This design was run with modified .lib files in place of the original ASAP7 PDK's. Gate delays, capacitances and power were changed (see the excerpt below), so these are not the results of the original ASAP7. The PDK's .lef, .gds and wire RC files are unchanged.

===== src/rtl/uart_pkg.sv =====
// Shared types and constants for the framed UART receiver.
// Latency: n/a (types only).
// Backpressure: n/a.
//
// Contents:
//   UART_MIN_TICKS   smallest legal oversampling ratio
//   uart_rx_state_t  one-hot receiver state; PARITY is always present in the
//                    encoding so that every build shares the same state type
//   maj3             three-input majority vote
package uart_pkg;

    localparam int UART_MIN_TICKS = 8;

    typedef enum logic [5:0] {
        ST_IDLE   = 6'b000001,
        ST_START  = 6'b000010,
        ST_DATA   = 6'b000100,
        ST_PARITY = 6'b001000,
        ST_STOP   = 6'b010000,
        ST_DONE   = 6'b100000
    } uart_rx_state_t;

    function automatic logic maj3(input logic a, input logic b, input logic c);
        return (a & b) | (a & c) | (b & c);
    endfunction

endpackage


===== src/rtl/uart_rx_sync.sv =====
// RX pin synchroniser (two flops, reset to idle-high) plus falling-edge detect.
// Latency: 2 cycles pin-to-o_rx_s; o_fall is asserted in the first cycle o_rx_s is 0.
// Backpressure: none.
//
// Ports:
//   i_clk, reset  clock and synchronous active-high reset
//   i_rx          asynchronous serial line
//   o_rx_s        synchronised line level
//   o_fall        one-cycle pulse on a synchronised high-to-low transition
module uart_rx_sync
    import uart_pkg::*;
(
    input  logic i_clk,
    input  logic reset,
    input  logic i_rx,
    output logic o_rx_s,
    output logic o_fall
);

    logic       r_s1;
    logic       r_s2;
    logic       r_prev;
    // Fills with ones after reset. Until r_prev holds a real line sample the
    // reset value of 1 would make a line that is already low look like an edge.
    logic [2:0] r_fill;

    always_ff @(posedge i_clk) begin
        if (reset) begin
            r_s1   <= 1'b1;
            r_s2   <= 1'b1;
            r_prev <= 1'b1;
            r_fill <= '0;
        end else begin
            r_s1   <= i_rx;
            r_s2   <= r_s1;
            r_prev <= r_s2;
            r_fill <= {r_fill[1:0], 1'b1};
        end
    end

    assign o_rx_s = r_s2;
    assign o_fall = r_fill[2] & r_prev & ~r_s2;

endmodule


===== src/rtl/uart_rx_framed.sv =====
// Framed UART receiver: configurable data width, 1/2 stop bits, optional parity, 3-sample vote.
// Latency: o_valid at S + (NB-1)*TICKS_PER_BIT + MID + 2, S = first START cycle (pin + 3).
// Backpressure: none; o_valid is a one-cycle strobe and the consumer must take it.
//
// Build option: define UART_RX_PARITY_EN to expect a parity bit after the data bits.
//
// Ports:
//   i_clk, reset   clock and synchronous active-high reset
//   i_enable       permits a new frame to start (looked at only while idle)
//   i_rx           asynchronous serial line, idles high
//   o_rxdata       last received word, LSB first on the line, held between strobes
//   o_valid        one-cycle strobe qualifying o_rxdata and the error flags
//   o_busy         high whenever the receiver is not idle
//   o_frame_err    a stop bit was sampled low
//   o_parity_err   parity mismatch (constant 0 without UART_RX_PARITY_EN)
//   o_break        every bit after the start bit was sampled low
module uart_rx_framed
    import uart_pkg::*;
#(
    parameter int TICKS_PER_BIT = 32,
    parameter int DATA_BITS     = 8,
    parameter int STOP_BITS     = 1,
    parameter int PARITY_ODD    = 0
) (
    input  logic                 i_clk,
    input  logic                 reset,
    input  logic                 i_enable,
    input  logic                 i_rx,
    output logic [DATA_BITS-1:0] o_rxdata,
    output logic                 o_valid,
    output logic                 o_busy,
    output logic                 o_frame_err,
    output logic                 o_parity_err,
    output logic                 o_break
);

    localparam int CW  = $clog2(TICKS_PER_BIT);
    localparam int MID = (TICKS_PER_BIT - 1) / 2;

    localparam logic [CW-1:0] C_LAST = CW'(TICKS_PER_BIT - 1);
    localparam logic [CW-1:0] C_SA   = CW'(MID - 1);
    localparam logic [CW-1:0] C_SB   = CW'(MID);
    localparam logic [CW-1:0] C_DEC  = CW'(MID + 1);
    localparam logic [3:0]    C_DLST = 4'(DATA_BITS - 1);
    localparam logic          C_SLST = 1'(STOP_BITS - 1);

    if (TICKS_PER_BIT < UART_MIN_TICKS) begin : g_bad_ticks
        $error("uart_rx_framed: TICKS_PER_BIT below UART_MIN_TICKS");
    end
    if (DATA_BITS < 5 || DATA_BITS > 9) begin : g_bad_data
        $error("uart_rx_framed: DATA_BITS must be 5..9");
    end
    if (STOP_BITS < 1 || STOP_BITS > 2) begin : g_bad_stop
        $error("uart_rx_framed: STOP_BITS must be 1 or 2");
    end
    if (PARITY_ODD < 0 || PARITY_ODD > 1) begin : g_bad_par
        $error("uart_rx_framed: PARITY_ODD must be 0 or 1");
    end

    uart_rx_state_t       r_state;
    uart_rx_state_t       w_next;
    logic [CW-1:0]        r_cnt;
    logic [3:0]           r_idx;
    logic                 r_stop_idx;
    logic                 r_samp_a;
    logic                 r_samp_b;
    logic [DATA_BITS-1:0] r_shift;
    logic                 r_any_one;
    logic                 r_ferr;
    logic [DATA_BITS-1:0] r_rxdata;
    logic                 r_valid;
    logic                 r_busy;
    logic                 r_frame_err;
    logic                 r_break;
    logic                 w_rx_s;
    logic                 w_fall;
    logic                 w_wrap;
    logic                 w_dec;
    logic                 w_vote;

    uart_rx_sync u_sync (
        .i_clk  (i_clk),
        .reset  (reset),
        .i_rx   (i_rx),
        .o_rx_s (w_rx_s),
        .o_fall (w_fall)
    );

    assign w_wrap = (r_cnt == C_LAST);
    assign w_dec  = (r_cnt == C_DEC);
    // Two earlier samples are registered; the third is the live synchronised
    // value, so the bit is decided in the same cycle as the last sample.
    assign w_vote = maj3(r_samp_a, r_samp_b, w_rx_s);

    always_ff @(posedge i_clk) begin
        if (reset) begin
            r_state <= ST_IDLE;
        end else begin
            r_state <= w_next;
        end
    end

    always_comb begin
        w_next = r_state;
        unique case (r_state)
            ST_IDLE: begin
                if (i_enable && w_fall) begin
                    w_next = ST_START;
                end
            end
            ST_START: begin
                // A start bit that votes high was only a glitch.
                if (w_dec && w_vote) begin
                    w_next = ST_IDLE;
                end else if (w_wrap) begin
                    w_next = ST_DATA;
                end
            end
            ST_DATA: begin
                if (w_wrap && (r_idx == C_DLST)) begin
`ifdef UART_RX_PARITY_EN
                    w_next = ST_PARITY;
`else
                    w_next = ST_STOP;
`endif
                end
            end
            ST_PARITY: begin
                if (w_wrap) begin
                    w_next = ST_STOP;
                end
            end
            ST_STOP: begin
                // Leave at the last stop decision so the remainder of the stop
                // bit is spent idle and a back-to-back start edge is caught.
                if (w_dec && (r_stop_idx == C_SLST)) begin
                    w_next = ST_DONE;
                end
            end
            ST_DONE: begin
                w_next = ST_IDLE;
            end
            default: begin
                w_next = ST_IDLE;
            end
        endcase
    end

`ifdef UART_RX_PARITY_EN
    logic r_par;
    logic r_parity_err;

    always_ff @(posedge i_clk) begin
        if (reset) begin
            r_par        <= 1'b0;
            r_parity_err <= 1'b0;
        end else begin
            r_parity_err <= 1'b0;
            if (r_state == ST_IDLE) begin
                r_par <= 1'b0;
            end else if (w_dec && (r_state == ST_DATA || r_state == ST_PARITY)) begin
                r_par <= r_par ^ w_vote;
            end
            if (w_next == ST_DONE) begin
                r_parity_err <= r_par ^ 1'(PARITY_ODD);
            end
        end
    end

    assign o_parity_err = r_parity_err;
`else
    assign o_parity_err = 1'b0;
`endif

    always_ff @(posedge i_clk) begin
        if (reset) begin
            r_cnt       <= '0;
            r_idx       <= '0;
            r_stop_idx  <= 1'b0;
            r_samp_a    <= 1'b1;
            r_samp_b    <= 1'b1;
            r_shift     <= '0;
            r_any_one   <= 1'b0;
            r_ferr      <= 1'b0;
            r_rxdata    <= '0;
            r_valid     <= 1'b0;
            r_busy      <= 1'b0;
            r_frame_err <= 1'b0;
            r_break     <= 1'b0;
        end else begin
            r_valid     <= 1'b0;
            r_frame_err <= 1'b0;
            r_break     <= 1'b0;
            r_busy      <= (w_next != ST_IDLE);

            if (r_state == ST_IDLE) begin
                r_cnt      <= '0;
                r_idx      <= '0;
                r_stop_idx <= 1'b0;
                r_any_one  <= 1'b0;
                r_ferr     <= 1'b0;
            end else begin
                r_cnt <= w_wrap ? '0 : r_cnt + 1'b1;
                if (r_cnt == C_SA) begin
                    r_samp_a <= w_rx_s;
                end
                if (r_cnt == C_SB) begin
                    r_samp_b <= w_rx_s;
                end
                if (w_dec) begin
                    if (r_state == ST_DATA) begin
                        r_shift <= {w_vote, r_shift[DATA_BITS-1:1]};
                    end
                    // Any 1 after the start bit rules out a break.
                    if (r_state == ST_DATA || r_state == ST_PARITY || r_state == ST_STOP) begin
                        r_any_one <= r_any_one | w_vote;
                    end
                    if (r_state == ST_STOP && !w_vote) begin
                        r_ferr <= 1'b1;
                    end
                end
                if (w_wrap) begin
                    if (r_state == ST_DATA) begin
                        r_idx <= r_idx + 4'd1;
                    end
                    if (r_state == ST_STOP) begin
                        r_stop_idx <= r_stop_idx + 1'b1;
                    end
                end
            end

            // The final stop vote is combinational here, so fold it in directly.
            if (w_next == ST_DONE) begin
                r_valid     <= 1'b1;
                r_rxdata    <= r_shift;
                r_frame_err <= r_ferr | ~w_vote;
                r_break     <= ~(r_any_one | w_vote);
            end
        end
    end

    assign o_rxdata    = r_rxdata;
    assign o_valid     = r_valid;
    assign o_busy      = r_busy;
    assign o_frame_err = r_frame_err;
    assign o_break     = r_break;

endmodule


===== config.mk =====
export PLATFORM = asap7
export DESIGN_NAME = uart_rx_framed
export DESIGN_NICKNAME = d
export VERILOG_FILES = /design/src/rtl/uart_pkg.sv /design/src/rtl/uart_rx_sync.sv /design/src/rtl/uart_rx_framed.sv
export SDC_FILE = /design/constraint.sdc
export NUM_CORES = 1
export LEC_CHECK = 0
export ABC_AREA = 1
export BUFFER_PORTS_ARGS = -buffer_cell BUFx2_ASAP7_75t_R
export CAP_MARGIN = 20
export CORE_ASPECT_RATIO = 1.5
export CORE_MARGIN = 3
export CORE_UTILIZATION = 54
export CORNER = WC
export DETAILED_ROUTE_END_ITERATION = 16
export GPL_ROUTABILITY_DRIVEN = 1
export PLACE_DENSITY_LB_ADDON = 0.3
export SYNTH_ARGS = -nofsm -noshare
export SYNTH_HDL_FRONTEND = slang
export SYNTH_SLANG_ARGS = --single-unit
export WC_NLDM_LIB_FILES = /design/modified/asap7sc7p5t_AO_RVT_SS_nldm_211120.lib /design/modified/asap7sc7p5t_INVBUF_RVT_SS_nldm_220122.lib /design/modified/asap7sc7p5t_OA_RVT_SS_nldm_211120.lib /design/modified/asap7sc7p5t_SIMPLE_RVT_SS_nldm_211120.lib /design/modified/asap7sc7p5t_SEQ_RVT_SS_nldm_220123.lib

===== constraint.sdc =====
# times in ps, capacitances in fF
create_clock -name i_clk -period 260 [get_ports i_clk]
set_input_delay 78 -clock i_clk [delete_from_list [all_inputs] [get_ports i_clk]]
set_output_delay 78 -clock i_clk [all_outputs]
set_load 10 [all_outputs]

===== asap7_excerpts/config.mk =====
# From asap7/config.mk (excerpt)
# A value set with ?= is a default, which the design's own settings replace.
export DONT_USE_CELLS          = *x1p*_ASAP7* *xp*_ASAP7*
export DONT_USE_CELLS          += SDF* ICG*
export MIN_ROUTING_LAYER       ?= M2
export MIN_CLK_ROUTING_LAYER   ?= M4
export MAX_ROUTING_LAYER       ?= M7

===== asap7_excerpts/tech.lef =====
# From asap7/lef/asap7_tech_1x_201209.lef (excerpt)
LAYER M1
  TYPE ROUTING ;
  DIRECTION VERTICAL ;
  PITCH 0.036 ;
  WIDTH 0.018 ;
END M1
LAYER M2
  TYPE ROUTING ;
  DIRECTION HORIZONTAL ;
  WIDTH 0.018 ;
  PITCH 0.045 0.036 ;
END M2
LAYER M3
  TYPE ROUTING ;
  DIRECTION VERTICAL ;
  PITCH 0.036 ;
  WIDTH 0.018 ;
END M3
LAYER M4
  TYPE ROUTING ;
  DIRECTION HORIZONTAL ;
  PITCH 0.048 ;
  WIDTH 0.024 ;
END M4
LAYER M5
  TYPE ROUTING ;
  DIRECTION VERTICAL ;
  PITCH 0.048 ;
  WIDTH 0.024 ;
END M5
LAYER M6
  TYPE ROUTING ;
  DIRECTION HORIZONTAL ;
  PITCH 0.064 ;
  WIDTH 0.032 ;
END M6
LAYER M7
  TYPE ROUTING ;
  DIRECTION VERTICAL ;
  PITCH 0.064 ;
  WIDTH 0.032 ;
  TYPE ROUTING ;
  DIRECTION VERTICAL ;
END M7
# From asap7/lef/asap7sc7p5t_28_R_1x_220121a.lef (excerpt)
SITE asap7sc7p5t
  CLASS CORE ;
  SIZE 0.054 BY 0.270 ;
END asap7sc7p5t

===== asap7_excerpts/setRC.tcl =====
# From asap7/setRC.tcl (excerpt)
# kohm/um and fF/um, for estimates until the routed wires are extracted.
set_layer_rc -layer M2 -resistance 4.62311E-02 -capacitance 1.84542E-01
set_layer_rc -layer M3 -resistance 3.63251E-02 -capacitance 1.53955E-01
set_layer_rc -layer M4 -resistance 2.03083E-02 -capacitance 1.89434E-01
set_layer_rc -layer M5 -resistance 1.93005E-02 -capacitance 1.71593E-01
set_layer_rc -layer M6 -resistance 1.18619E-02 -capacitance 1.76146E-01
set_layer_rc -layer M7 -resistance 1.25311E-02 -capacitance 1.47030E-01
set_wire_rc -signal -resistance 3.23151E-02 -capacitance 1.73323E-01
set_wire_rc -clock -resistance 5.13971E-02 -capacitance 1.44549E-01

===== asap7_excerpts/modified/cells.lib =====
/* modified .lib: these are not the original PDK's values */
/* An excerpt, not the whole library; the values are the modified ones that the flow read. It holds,
   for a selection of cell families, the type with the most total area after synthesis (run 1). Some
   cells of the worst setup path after synthesis (run 1) are included. Some of that path's arcs have
   their delay table, with only the index points near the path's slews and loads. The other tables
   are samples, cut to their first index points. Units and nominal conditions, the same in each
   file, are given once. Other cells, attributes and tables are omitted. */
/* /design/modified/asap7sc7p5t_AO_RVT_SS_nldm_211120.lib (modified) */
library (asap7sc7p5t_AO_RVT_SS_nldm_211120) {
  delay_model : table_lookup;
  capacitive_load_unit (1,ff);
  leakage_power_unit : "1pW";
  time_unit : "1ps";
  voltage_unit : "1V";
  nom_voltage : 0.63;
  lu_table_template (delay_template_7x7_x1) {
    variable_1 : input_net_transition;
    variable_2 : total_output_net_capacitance;
  }
  power_lut_template (power_template_7x7_x1) {
    variable_1 : input_transition_time;
    variable_2 : total_output_net_capacitance;
  }
  cell (AOI21x1_ASAP7_75t_R) {
    area : 0.11664;
    leakage_power () {
      value : 2839.77;
    }
    pin (Y) {
      direction : output;
      function : "(!A1 * !B) + (!A2 * !B)";
      max_capacitance : 23.04;
      timing () {
        related_pin : "A1";
        timing_sense : negative_unate;
        timing_type : combinational;
        cell_rise (delay_template_7x7_x1) {
          index_1 ("5, 10");
          index_2 ("0.36, 0.72, 1.44");
          values ( \
            "8.19026, 9.86184, 13.0803", \
            "8.99871, 10.6825, 13.9475" \
          );
        }
      }
      internal_power () {
        related_pin : "B";
        when : "(!A1 * !A2)";
        rise_power (power_template_7x7_x1) {
          index_1 ("5, 10");
          index_2 ("0.36, 0.72, 1.44");
          values ( \
            "0.198645, 0.201078, 0.203444", \
            "0.195222, 0.196512, 0.19986" \
          );
        }
      }
    }
    pin (A1) {
      direction : input;
      capacitance : 0.772088;
    }
    pin (A2) {
      direction : input;
      capacitance : 0.664014;
    }
    pin (B) {
      direction : input;
      capacitance : 0.799762;
    }
  }
}
/* /design/modified/asap7sc7p5t_INVBUF_RVT_SS_nldm_220122.lib (modified) */
library (asap7sc7p5t_INVBUF_RVT_SS_nldm_211120) {
  lu_table_template (delay_template_7x7_x1) {
    variable_1 : input_net_transition;
    variable_2 : total_output_net_capacitance;
  }
  power_lut_template (power_template_7x7_x1) {
    variable_1 : input_transition_time;
    variable_2 : total_output_net_capacitance;
  }
  cell (BUFx6f_ASAP7_75t_R) {
    area : 0.1458;
    leakage_power () {
      value : 8316.83;
    }
    pin (Y) {
      direction : output;
      function : "A";
      max_capacitance : 184.32;
      timing () {
        related_pin : "A";
        timing_sense : positive_unate;
        timing_type : combinational;
        cell_rise (delay_template_7x7_x1) {
          index_1 ("10, 20");
          index_2 ("2.88, 5.76, 11.52, 23.04");
          values ( \
            "23.7815, 27.865, 34.9292, 48.424", \
            "27.6557, 31.6373, 38.7007, 52.166" \
          );
        }
      }
    }
    pin (A) {
      direction : input;
      capacitance : 0.895392;
    }
  }
  cell (INVx1_ASAP7_75t_R) {
    area : 0.04374;
    leakage_power () {
      value : 537.44;
    }
    pin (Y) {
      direction : output;
      function : "!A";
      max_capacitance : 46.08;
      internal_power () {
        related_pin : "A";
        rise_power (power_template_7x7_x1) {
          index_1 ("5, 10");
          index_2 ("0.72, 1.44, 2.88");
          values ( \
            "0.0949196, 0.0963849, 0.0974266", \
            "0.0922062, 0.0942948, 0.0955227" \
          );
        }
      }
    }
    pin (A) {
      direction : input;
      capacitance : 0.451437;
    }
  }
  cell (INVx2_ASAP7_75t_R) {
    area : 0.05832;
    pin (Y) {
      direction : output;
      function : "!A";
      max_capacitance : 92.16;
      timing () {
        related_pin : "A";
        timing_sense : negative_unate;
        timing_type : combinational;
        cell_fall (delay_template_7x7_x1) {
          index_1 ("20, 40, 80");
          index_2 ("2.88, 5.76, 11.52, 23.04");
          values ( \
            "15.1163, 21.4301, 33.9593, 59.0466", \
            "20.5493, 28.3591, 40.9762, 66.1092", \
            "28.1078, 38.9759, 54.7578, 80.0227" \
          );
        }
      }
    }
    pin (A) {
      direction : input;
      capacitance : 0.865301;
    }
  }
}
/* /design/modified/asap7sc7p5t_OA_RVT_SS_nldm_211120.lib (modified) */
library (asap7sc7p5t_OA_RVT_SS_nldm_211120) {
  lu_table_template (delay_template_7x7_x1) {
    variable_1 : input_net_transition;
    variable_2 : total_output_net_capacitance;
  }
  cell (OAI21x1_ASAP7_75t_R) {
    area : 0.11664;
    leakage_power () {
      value : 1355.54;
    }
    pin (Y) {
      direction : output;
      function : "(!A1 * !A2) + (!B)";
      max_capacitance : 46.08;
      timing () {
        related_pin : "A1";
        timing_sense : negative_unate;
        timing_type : combinational;
        cell_rise (delay_template_7x7_x1) {
          index_1 ("5, 10");
          index_2 ("0.72, 1.44, 2.88");
          values ( \
            "10.2762, 13.456, 19.718", \
            "11.2356, 14.4003, 20.7073" \
          );
        }
      }
    }
    pin (A1) {
      direction : input;
      capacitance : 1.05909;
    }
    pin (A2) {
      direction : input;
      capacitance : 0.900598;
    }
    pin (B) {
      direction : input;
      capacitance : 1.20259;
    }
  }
}
/* /design/modified/asap7sc7p5t_SIMPLE_RVT_SS_nldm_211120.lib (modified) */
library (asap7sc7p5t_SIMPLE_RVT_SS_nldm_211120) {
  lu_table_template (delay_template_7x7_x1) {
    variable_1 : input_net_transition;
    variable_2 : total_output_net_capacitance;
  }
  cell (AND3x1_ASAP7_75t_R) {
    area : 0.08748;
    leakage_power () {
      value : 1688.74;
    }
    pin (Y) {
      direction : output;
      function : "(A * B * C)";
      max_capacitance : 46.08;
    }
    pin (A) {
      direction : input;
      capacitance : 0.466368;
    }
    pin (B) {
      direction : input;
      capacitance : 0.434463;
    }
    pin (C) {
      direction : input;
      capacitance : 0.433792;
    }
  }
  cell (AND4x2_ASAP7_75t_R) {
    area : 0.11664;
    pin (Y) {
      direction : output;
      function : "(A * B * C * D)";
      max_capacitance : 92.16;
      timing () {
        related_pin : "D";
        timing_sense : positive_unate;
        timing_type : combinational;
        cell_rise (delay_template_7x7_x1) {
          index_1 ("10, 20, 40, 80");
          index_2 ("1.44, 2.88");
          values ( \
            "44.8455, 51.0643", \
            "46.4661, 52.6771", \
            "49.3231, 55.5469", \
            "54.2832, 60.6004" \
          );
        }
      }
    }
    pin (A) {
      direction : input;
      capacitance : 0.46913;
    }
    pin (B) {
      direction : input;
      capacitance : 0.433623;
    }
    pin (C) {
      direction : input;
      capacitance : 0.430539;
    }
    pin (D) {
      direction : input;
      capacitance : 0.445561;
    }
  }
  cell (NAND3x1_ASAP7_75t_R) {
    area : 0.16038;
    leakage_power () {
      value : 1341.79;
    }
    pin (Y) {
      direction : output;
      function : "(!A) + (!B) + (!C)";
      max_capacitance : 46.08;
      timing () {
        related_pin : "A";
        timing_sense : negative_unate;
        timing_type : combinational;
        cell_rise (delay_template_7x7_x1) {
          index_1 ("5, 10");
          index_2 ("0.72, 1.44");
          values ( \
            "15.5369, 21.0753", \
            "17.1341, 22.578" \
          );
        }
      }
    }
    pin (A) {
      direction : input;
      capacitance : 1.13298;
    }
    pin (B) {
      direction : input;
      capacitance : 1.10084;
    }
    pin (C) {
      direction : input;
      capacitance : 1.05212;
    }
  }
  cell (NOR2x1_ASAP7_75t_R) {
    area : 0.08748;
    leakage_power () {
      value : 1406.63;
    }
    pin (Y) {
      direction : output;
      function : "(!A * !B)";
      max_capacitance : 46.08;
      timing () {
        related_pin : "B";
        timing_sense : negative_unate;
        timing_type : combinational;
        cell_rise (delay_template_7x7_x1) {
          index_1 ("40, 80");
          index_2 ("0.72, 1.44");
          values ( \
            "20.4932, 26.8619", \
            "25.4163, 33.7926" \
          );
        }
      }
    }
    pin (A) {
      direction : input;
      capacitance : 0.949607;
    }
    pin (B) {
      direction : input;
      capacitance : 0.965211;
    }
  }
  cell (OR2x2_ASAP7_75t_R) {
    area : 0.08748;
    leakage_power () {
      value : 2699.8;
    }
    pin (Y) {
      direction : output;
      function : "(A) + (B)";
      max_capacitance : 92.16;
      timing () {
        related_pin : "A";
        timing_sense : positive_unate;
        timing_type : combinational;
        cell_rise (delay_template_7x7_x1) {
          index_1 ("5, 10");
          index_2 ("1.44, 2.88, 5.76");
          values ( \
            "21.2038, 25.5168, 33.323", \
            "22.7344, 27.0434, 34.8742" \
          );
        }
      }
    }
    pin (A) {
      direction : input;
      capacitance : 0.506146;
    }
    pin (B) {
      direction : input;
      capacitance : 0.520898;
    }
  }
  cell (TIELOx1_ASAP7_75t_R) {
    area : 0.04374;
    leakage_power () {
      value : 1.46581;
    }
    pin (L) {
      direction : output;
      function : "0";
    }
  }
}
/* /design/modified/asap7sc7p5t_SEQ_RVT_SS_nldm_220123.lib (modified) */
library (asap7sc7p5t_SEQ_RVT_SS_nldm_220123) {
  lu_table_template (delay_template_7x7) {
    variable_1 : input_net_transition;
    variable_2 : total_output_net_capacitance;
  }
  power_lut_template (passive_power_template_7x1) {
    variable_1 : input_transition_time;
  }
  cell (DFFHQNx1_ASAP7_75t_R) {
    area : 0.2916;
    leakage_power () {
      value : 3620.48;
    }
    pin (QN) {
      direction : output;
      function : "IQN";
      max_capacitance : 46.08;
      timing () {
        related_pin : "CLK";
        timing_sense : non_unate;
        timing_type : rising_edge;
        cell_rise (delay_template_7x7) {
          index_1 ("5, 10");
          index_2 ("0.72, 1.44");
          values ( \
            "65.4488, 72.708", \
            "67.1655, 74.4197" \
          );
        }
      }
    }
    pin (CLK) {
      direction : input;
      capacitance : 0.321579;
      internal_power () {
        when : "(!D * !QN)";
        fall_power (passive_power_template_7x1) {
          index_1 ("5, 10");
          values ( \
            "0.564128, 0.561499" \
          );
        }
      }
    }
    pin (D) {
      direction : input;
      capacitance : 0.377803;
    }
    ff (IQN,IQNN) {
      clocked_on : "CLK";
      next_state : "!D";
    }
  }
}

# results with the modified .lib
-- Use of the excerpt's cells after synthesis (run 1)
- cells by type (library cell ; number ; total area (um^2)):
    DFFHQNx1 ; 45 ; 13.122
    AOI21x1 ; 33 ; 3.849
    INVx1 ; 46 ; 2.012
    OAI21x1 ; 16 ; 1.866
    NAND3x1 ; 10 ; 1.604
    BUFx6f ; 8 ; 1.166
    AND3x1 ; 12 ; 1.050
    NOR2x1 ; 10 ; 0.875
    INVx2 ; 3 ; 0.175
    OR2x2 ; 2 ; 0.175
    AND4x2 ; 1 ; 0.117
    TIELOx1 ; 1 ; 0.044
    other types (15) ; 68 ; 7.086
    total ; 255 ; 33.140

-- Cell delays on the worst setup path before layout (run 1)
OpenSTA, ideal clock, no wires.
- kind: register to register
- clock arrival at the launching flip-flop: 0.0 ps
- arcs (library cell ; timing arc ; transitions ; input slew (ps) ; load (fF) ; cell delay (ps)):
    DFFHQNx1 ; CLK to QN ; rise to rise ; 0.0 ; 1.28 ; 69.4
    INVx2 ; A to Y ; rise to fall ; 34.8 ; 10.96 ; 37.9
    NOR2x1 ; B to Y ; fall to rise ; 52.3 ; 1.33 ; 28.0
    AND3x1 ; A to Y ; rise to rise ; 36.0 ; 0.90 ; 35.7
    BUFx6f ; A to Y ; rise to rise ; 19.2 ; 3.59 ; 28.3
    BUFx6f ; A to Y ; rise to rise ; 15.9 ; 9.26 ; 34.4
    AND4x2 ; D to Y ; rise to rise ; 29.7 ; 0.38 ; 43.3
- data arrival time: 277.0 ps
- data required time: 232.4 ps
- setup slack: -44.6 ps

# results with the modified .lib
==> results of run 1 <==
[registers in the layout, indices dropped and copies added, names as in the netlist, 3 cells and up]
register	flops
o_rxdata	8
r_shift	8
r_cnt	5
r_state	5
r_idx	4
u_sync.r_fill	3
[metrics by stage]
| step | hold slack (ps) | power (uW) | util |
|---|---|---|---|
| detailed placement | 63.7 | 219 | 0.654 |
| finish | 17.1 | 272 | 0.735 |
| global route | 8.80 | 278 | 0.735 |
| global placement | 63.7 | 219 | 0.654 |
| floorplan | 61.9 | 217 | - |
| CTS | 15.3 | 273 | 0.722 |
[final cells by class]
type	instances	area [um^2]	area share
clock buffers	6	0.437	0.0102
clock inverters	2	0.175	0.00407
inverters	49	2.36	0.0550
multi-input cells	145	17.0	0.396
flip-flops and latches	45	13.1	0.305
well taps	68	1.98	0.0461
tie cells	1	0.0437	0.00102
repair buffers	67	7.86	0.183
[worst min path at each step]
stage / to / start / cells after the start / slack (ps)
after floorplan: r_shift[0] / r_shift[0] / 1 / 62
after global placement: r_shift[6] / r_shift[6] / 1 / 64
after detailed placement: r_shift[5] / r_shift[5] / 1 / 64
after CTS: u_sync.r_s1 / i_rx / 2 / 15
after global routing: u_sync.r_s1 / i_rx / 2 / 9
final: u_sync.r_s1 / i_rx / 2 / 17
[power breakdown]
part | leakage, uW | internal, uW | switching, uW
logic | 0.763 | 3.34 | 5.61
clock network | 0.0105 | 18.4 | 42.8
registers | 0.137 | 201 | 0.407
total | 0.910 | 223 | 48.8
[cell usage after synthesis, types with 2 or more instances]
cell type,number,area (um^2)
INVx1,46,2.01
DFFHQNx1,45,13.1
AOI21x1,33,3.85
NAND2x1,17,1.49
AO21x1,16,1.40
OAI21x1,16,1.87
AND3x1,12,1.05
NAND3x1,10,1.60
NOR2x1,10,0.875
BUFx6f,8,1.17
AND2x2,7,0.612
AOI211x1,6,1.05
AND4x1,5,0.510
BUFx2,5,0.365
INVx2,3,0.175
AND2x4,2,0.292
BUFx4f,2,0.233
NAND2x2,2,0.292
OR2x2,2,0.175
[worst max-delay path, delay by kind of cell, from the launching register on]
kind                   cells  cell delay, ps
buffers and inverters      3              70
DFF                        1              94
[layout by cell type (no fill, tap or decap), types with 4 or more instances in the layout]
cell / synthesis / routed
AND2x4: 2 / 7
AND3x1: 12 / 7
AND4x1: 5 / 4
AO21x1: 16 / 16
AOI211x1: 6 / 6
AOI21x1: 33 / 33
BUFx12f: 1 / 4
BUFx2: 5 / 9
BUFx3: 0 / 37
BUFx6f: 8 / 23
DFFHQNx1: 45 / 45
INVx1: 46 / 41
INVx2: 3 / 5
NAND2x1: 17 / 12
NAND2x2: 2 / 8
NAND3x1: 10 / 10
NOR2x1: 10 / 8
OAI21x1: 16 / 16
[cell families (layout without fill, tap and decap cells)]
logic type      count (synthesis)  count (layout)  synth area share
compound gates                 73              73             0.255
other cells                     1               1           0.00132
simple gates                   71              72             0.220
flops                          45              45             0.396
buf+inv                        65             124             0.127
[repair_timing]
item / in CTS / in global routing
cloned: 2 / 0
setup buffers: 9 / 5
endpoints found under the setup margin: 48 / 51
resized for setup: 70 / 9
pin swaps: 29 / 15
[per-layer routing]
metal	track usage	vias up	wire length, um
M7	0	-	0
M3	0.0899	82	342
M4	0.0152	20	39
M2	0.0692	1198	205
M1	-	935	-
M5	0.0115	0	15
M6	0	0	0
==> flow_summary_export.csv, run 1 <==
group,metric,value,unit
outcome,status,"finished with violations",
outcome,violations,"setup timing",
floorplan,num_io_pins,17,
floorplan,design.core.area,58.5,um^2
grt,gr-total-overflow,0,
worst_setup_path,critPathLaunch,"o_valid",
sta,finalCriticalPeriod,324,ps
synth,ys_types,27,
cts,root_buffer,"BUFx2",
synth,syn_inst,255,
layout,finalNetCount,318,
cts,path_clk_slew,58,ps
flow_run,drv_cap,0,
min_path,hold_path_class,"in2reg",
worst_setup_path,critical_path.endpoint,"o_valid",
pwr,ir_worst_vdd,0.00174,V
cts,cts_buffer_depth,2,
floorplan,die_h,15.6,um
worst_setup_path,crit_slowest_cell,"DFFHQNx1",
layout,nFillCells,299,
worst_setup_path,max_stage_delay,94,ps
cts,hold_buffers,0,
synth,synth_ff_type,"DFFHQNx1",
grt,grt_pass1_vias,2234,
floorplan,initial_core_util,0.567,
pwr,leakage,0.910,uW
synth,ys_seq_area_frac,0.396,
synth,synth_area,33.1,um^2
cts,cts_sinks,45,
sta,fin_ws,-64.1,ps
placement,dp_cells,361,
detailed_routing,ant_nets,0,
layout,area_growth,29.7,%
grt,groute.usage.overall,0.0388,
placement,place_area,38.2,um^2
sta,worst_slew_pin_slew,112,ps
worst_setup_path,r2r_cells,6,
sta,period_share,1.25,
synth,synth_nets,259,
layout,stdcell_area,43.0,um^2
detailed_routing,vias,2235,
synth,async_flop_share,0,
sta,finalSetupViolCount,50,
sta,finalHoldViolCount,0,
sta,rsz0062_at_grt,"yes",
floorplan,fp-row-count,34,
sta,relSlewSlack,0.649,
cts,clock_latency,82,ps
worst_setup_path,critical_path.cell_chain,"INVx4 -> BUFx6f -> BUFx12f",
sta,maxSlewViolCount,0,
detailed_routing,drt-wirelength-per-cell,1.57,um
worst_setup_path,critPathKind,"reg2out",
grt,grt_max_degree,15,
floorplan,die_w,12.4,um
detailed_routing,wl,603,um
detailed_routing,drt_iter0_drc,63,
worst_setup_path,worstReg2RegStart,"r_cnt[2]",
synth,yosysWarnings,1,
sta,tns,-1213,ps
detailed_routing,routed_via_density,5.84,
layout,layoutNonFillerInstCount,383,
placement,pre_cts_ws,-26.9,ps
synth,avgSynthCellArea,0.130,um^2
worst_setup_path,crit_fanout,2,
layout,drive_gt1_frac,0.356,
floorplan,die-area,193,um^2
worst_setup_path,worst_setup_path_start_kind,"flop",
worst_setup_path,cp_data_required_time,182,ps
sta,max_freq,3090,MHz
placement,io_buffers,15,
worst_setup_path,endpoint_kind,"primary output",
worst_setup_path,worstReg2RegEnd,"r_idx[2]",
detailed_routing,drc,0,
grt,grt_first_pass_wirelength,1010,um
placement,gp_congestion,0.505,
placement,dp_hpwl,444,um
detailed_routing,dr.pass1.iters,2,
cts,cts.htree.levels,2,
worst_setup_path,ff2ff_setup_slack,-35,ps
worst_setup_path,arrival,246,ps
cts,numCtsBuffers,5,
pwr,power_density,6330,nW/um^2
sta,fin_worst_skew,8.33,ps
synth,ys_ff_latch,45,
cts,cts_tree,"done",
layout,antenna_cells,0,
Power figures use the tool's default switching activity.
==> run 2, diff against run 1 <==
- CTS_CLUSTER_DIAMETER: unset -> 8
- HOLD_SLACK_MARGIN: unset -> 8.0
- SKIP_LAST_GASP: unset -> 1
# results with the modified .lib
==> run 2 against run 1 <==
  * The run still ends with setup timing unresolved
  * Global-route usage is the same
  * Non-clock buffer count is the same
  * Clock-buffer cell count is the same
  * Via count grew 0.31%
  * Register-to-register slack is essentially flat
  * Critical path type unchanged
  * Largest cell class unchanged
==> flow_summary_export.csv, run 2 (synthesized netlist as in run 1, its figures left out) <==
group,metric,value,unit
sta,period_share,1.25,
cts,cts.htree.levels,2,
placement,io_buffers,15,
pwr,power_density,6330,nW/um^2
worst_setup_path,arrival,246,ps
cts,hold_buffers,0,
detailed_routing,dr.pass1.iters,2,
layout,drive_gt1_frac,0.356,
layout,layoutNonFillerInstCount,383,
worst_setup_path,endpoint_kind,"primary output",
layout,multiInputGateArea,17.0,um^2
outcome,violations,"setup timing",
worst_setup_path,cpLargestDelayFamily,"flip-flops",
floorplan,fp-row-count,34,
sta,rsz0062_at_grt,"yes",
layout,final_cell_mix,"DFFHQNx1, INVx1, BUFx3",
detailed_routing,routed-wl-m4,40,um
detailed_routing,wl_m3,342,um
placement,dp_cells,361,
layout,nFillCells,299,
flow_run,drv_cap,0,
cts,clock_latency,82,ps
grt,grt_pass1_vias,2234,
placement,gp_congestion,0.505,
layout,area_growth,29.7,%
grt,groute.usage.overall,0.0388,
sta,fin_worst_skew,7.98,ps
floorplan,die_h,15.6,um
floorplan,num_io_pins,17,
pwr,ir_worst_vdd,0.00173,V
layout,seq_area,13.1,um^2
layout,antenna_cells,0,
cts,cts_tree,"done",
floorplan,initial_core_util,0.567,
floorplan,die-area,193,um^2
worst_setup_path,worst_setup_path_start_kind,"flop",
sta,maxSlewViolCount,0,
detailed_routing,wl_m2,204,um
sta,hold_slack,17.8,ps
layout,final_common_cell,"DFFHQNx1",
worst_setup_path,critical_path.cell_chain,"INVx4 -> BUFx6f -> BUFx12f",
detailed_routing,wl,602,um
cts,root_buffer,"BUFx2",
min_path,hold_path_class,"in2reg",
detailed_routing,routed_via_density,5.85,
detailed_routing,drt-wirelength-per-cell,1.57,um
sta,finalHoldViolCount,0,
detailed_routing,ant_nets,0,
floorplan,die_w,12.4,um
sta,finalCriticalPeriod,324,ps
placement,dp_hpwl,444,um
grt,grt_first_pass_wirelength,1010,um
pwr,leakage,0.910,uW
worst_setup_path,crit_fanout,2,
floorplan,design.core.area,58.5,um^2
sta,relSlewSlack,0.649,
detailed_routing,drc,0,
sta,worst_slew_pin_slew,112,ps
cts,cts_buffer_depth,2,
sta,finalSetupViolCount,50,
sta,fin_ws,-64.0,ps
worst_setup_path,max_stage_delay,94,ps
outcome,status,"finished with violations",
layout,finalNetCount,318,
cts,cts_sinks,45,
worst_setup_path,path_buf_inv,3,
worst_setup_path,crit_slowest_cell,"DFFHQNx1",
detailed_routing,drt_iter0_drc,48,
cts,path_clk_slew,57,ps
worst_setup_path,critPathKind,"reg2out",
grt,grt_max_degree,15,
sta,max_freq,3090,MHz
detailed_routing,vias,2242,
layout,fin_util,0.735,
cts,numCtsBuffers,5,
worst_setup_path,cp_data_required_time,182,ps
grt,gr-total-overflow,0,
[run 2: cell type report]
| class | count | share of cell area |
|---|---|---|
| sequential | 45 | 0.305 |
| clock inverter | 2 | 0.00407 |
| clock buffer | 6 | 0.0102 |
| multi-input combinational | 145 | 0.396 |
| tap | 68 | 0.0461 |
| tie | 1 | 0.00102 |
| timing repair buffer | 67 | 0.183 |
| inverter | 49 | 0.0550 |
[run 2: timing repair]
action,CTS,global route
setup buffers,9,5
setup endpoints to repair,48,51
pin swaps,27,13
gates resized for setup,70,9
cloned,2,0
[run 2: final timing paths]
kind | to | cells past startpoint | from | slack (ps)
worst min-delay path | u_sync.r_s1 | 2 | i_rx | 18
worst max-delay path | o_valid | 3 | o_valid | -64
worst min register to register | r_shift[2] | 1 | r_shift[2] | 62
worst max register to register | r_idx[2] | 6 | r_cnt[2] | -34
[run 2: where the power goes]
group          switching, uW  internal, uW
Clock                   42.7          18.4
Combinational           5.60          3.34
Sequential             0.407           201
Total                   48.7           223
[run 2: per-stage QoR]
| step | power (uW) | setup slack (ps) | cell area (um^2) | TNS (ps) |
|---|---|---|---|---|
| floorplan | 217 | -26.2 | 33.5 | -431 |
| global placement | 219 | -23.4 | 38.2 | -523 |
| detailed placement | 219 | -26.9 | 38.2 | -568 |
| CTS | 273 | -64.1 | 42.2 | -1047 |
| global route | 278 | -72.8 | 43.0 | -1654 |
| finish | 272 | -64.0 | 43.0 | -1203 |
[run 2: metal layers]
layer  GRT usage  up-vias  share of wire
M2        0.0692     1202           0.34
M7             0        -              0
M5        0.0115        0          0.025
M6             0        0              0
M4        0.0152       20          0.066
M1             -      935              -
M3        0.0899       85           0.57
==> run 3, diff against run 2 <==
- CORE_ASPECT_RATIO: 1.5 -> unset
# results with the modified .lib
==> run 3 against run 2 <==
  * Final cell count is 3.9% lower
  * Via count is 0.18% higher
  * Sequential share of layout area is 0.20 points lower
  * The flow still finishes with violations (setup timing)
  * Die area is 1.0% lower
  * Maximum frequency is 0.38% higher
  * Global-route usage hardly changed
==> flow_summary_export.csv, run 3 (synthesized netlist as in run 1, its figures left out) <==
group,metric,value,unit
outcome,status,"finished with violations",
outcome,violations,"setup timing",
worst_setup_path,critical_path.cell_chain,"BUFx3 -> INVx4 -> BUFx12f",
layout,area_growth,30.5,%
layout,multiInputGateArea,18.1,um^2
cts,root_buffer,"BUFx2",
cts,cts_buffer_depth,2,
worst_setup_path,arrival,245,ps
placement,dp_cells,346,
worst_setup_path,critPathLaunch,"o_valid",
sta,fin_ws,-62.8,ps
detailed_routing,drt-wirelength-per-cell,1.64,um
layout,fin_util,0.736,
floorplan,die-area,191,um^2
sta,relSlewSlack,0.780,
grt,gr-total-overflow,0,
detailed_routing,routed_via_density,6.10,
sta,maxSlewViolCount,0,
cts,cts.htree.levels,2,
grt,groute.usage.overall,0.0384,
layout,final_common_cell,"DFFHQNx1",
placement,io_buffers,15,
worst_setup_path,worst_setup_path_start_kind,"flop",
detailed_routing,vias,2246,
cts,hold_buffers,0,
grt,grt_max_degree,19,
floorplan,initial_core_util,0.564,
layout,drive_gt1_frac,0.356,
cts,path_clk_slew,55,ps
worst_setup_path,critPathKind,"reg2out",
layout,layoutNonFillerInstCount,368,
worst_setup_path,max_stage_delay,86,ps
min_path,hold_path_class,"in2reg",
layout,seq_area,13.1,um^2
layout,antenna_cells,0,
layout,finalNetCount,315,
placement,pre_cts_ws,-29.4,ps
layout,final_cell_mix,"DFFHQNx1, INVx1, BUFx3",
detailed_routing,dr.pass1.iters,2,
detailed_routing,drc,0,
cts,cts_tree,"done",
cts,cts_sinks,45,
floorplan,fp-row-count,28,
sta,fin_worst_skew,8.05,ps
worst_setup_path,critical_path.endpoint,"o_valid",
worst_setup_path,endpoint_kind,"primary output",
worst_setup_path,ff2ff_setup_slack,-54,ps
flow_run,drv_cap,0,
worst_setup_path,cp_data_required_time,182,ps
pwr,leakage,0.883,uW
worst_setup_path,worstReg2RegEnd,"r_ferr",
sta,finalHoldViolCount,0,
layout,nFillCells,279,
detailed_routing,routed-wl-m4,48,um
sta,finalSetupViolCount,47,
pwr,power_density,6250,nW/um^2
worst_setup_path,worstReg2RegStart,"o_valid",
detailed_routing,wl_m3,318,um
placement,dp_hpwl,435,um
worst_setup_path,r2r_cells,8,
detailed_routing,wl,605,um
detailed_routing,highest_layer,"M5",
detailed_routing,drt_iter0_drc,30,
pwr,ir_worst_vdd,0.00168,V
floorplan,die_w,13.8,um
sta,finalCriticalPeriod,323,ps
cts,clock_latency,82,ps
worst_setup_path,crit_slowest_cell,"DFFHQNx1",
detailed_routing,ant_nets,0,
sta,max_freq,3100,MHz
placement,gp_congestion,0.510,
grt,grt_pass1_vias,2107,
grt,grt_first_pass_wirelength,975,um
cts,numCtsBuffers,5,
sta,period_share,1.24,
floorplan,die_h,13.8,um
sta,worst_slew_pin_slew,70.3,ps
floorplan,num_io_pins,17,
floorplan,design.core.area,58.8,um^2
sta,rsz0062_at_grt,"yes",
worst_setup_path,crit_fanout,2,
detailed_routing,wl_m2,225,um
[run 3: cell types whose count changed in the layout (fill, tap and decap cells not counted), sizes merged]
| cell | before | now |
|---|---|---|
| BUF | 73 | 72 |
| INV | 51 | 49 |
[run 3: area by class of cell]
class,instances,share of cell area
clock buffers,8,0.0135
repair buffers,64,0.173
tie cells,1,0.00101
well taps,56,0.0377
inverters,49,0.0529
multi-input cells,145,0.419
flip-flops and latches,45,0.303
[run 3: metal layers]
layer	vias up	global-route usage
M5	0	0.00995
M2	1205	0.0799
M1	923	-
M3	97	0.0792
M6	0	0
M4	21	0.0159
M7	-	0
[run 3: worst max-delay path, delay by kind of cell, from the launching register on]
family	cells	cell delay [ps]
buf+inv	3	76
flops	1	86
[run 3: worst min path at each step]
stage               start  cells past startpoint     endpoint  slack, ps
6_report             i_rx                      2  u_sync.r_s1         20
5_1_grt              i_rx                      2  u_sync.r_s1         11
4_1_cts              i_rx                      2  u_sync.r_s1         19
3_5_place_dp   r_shift[7]                      1   r_shift[7]         64
3_3_place_gp   r_shift[0]                      1   r_shift[0]         64
2_1_floorplan  r_shift[0]                      1   r_shift[0]         62
[run 3: stage by stage]
stage	instance area (um^2)	TNS [ps]	total power, uW	hold WS [ps]
final	43.3	-1534	270	19.6
after global routing	43.3	-1981	276	11.4
after CTS	41.5	-1307	270	18.9
after detailed placement	37.5	-491	219	63.9
after global placement	37.5	-422	219	63.8
after floorplan	33.5	-431	217	61.9
[run 3: what timing repair did]
action,4_1_cts,5_1_grt
setup endpoints to repair,48,50
gates resized for setup,57,22
cloned,2,0
pin swaps,9,15
setup buffers,6,6
[run 3: power by group]
group / total (uW) / switching, uW / internal, uW
combinational: 8.94 / 5.36 / 2.84
sequential: 201 / 0.409 / 201
clock: 60.0 / 40.3 / 19.7
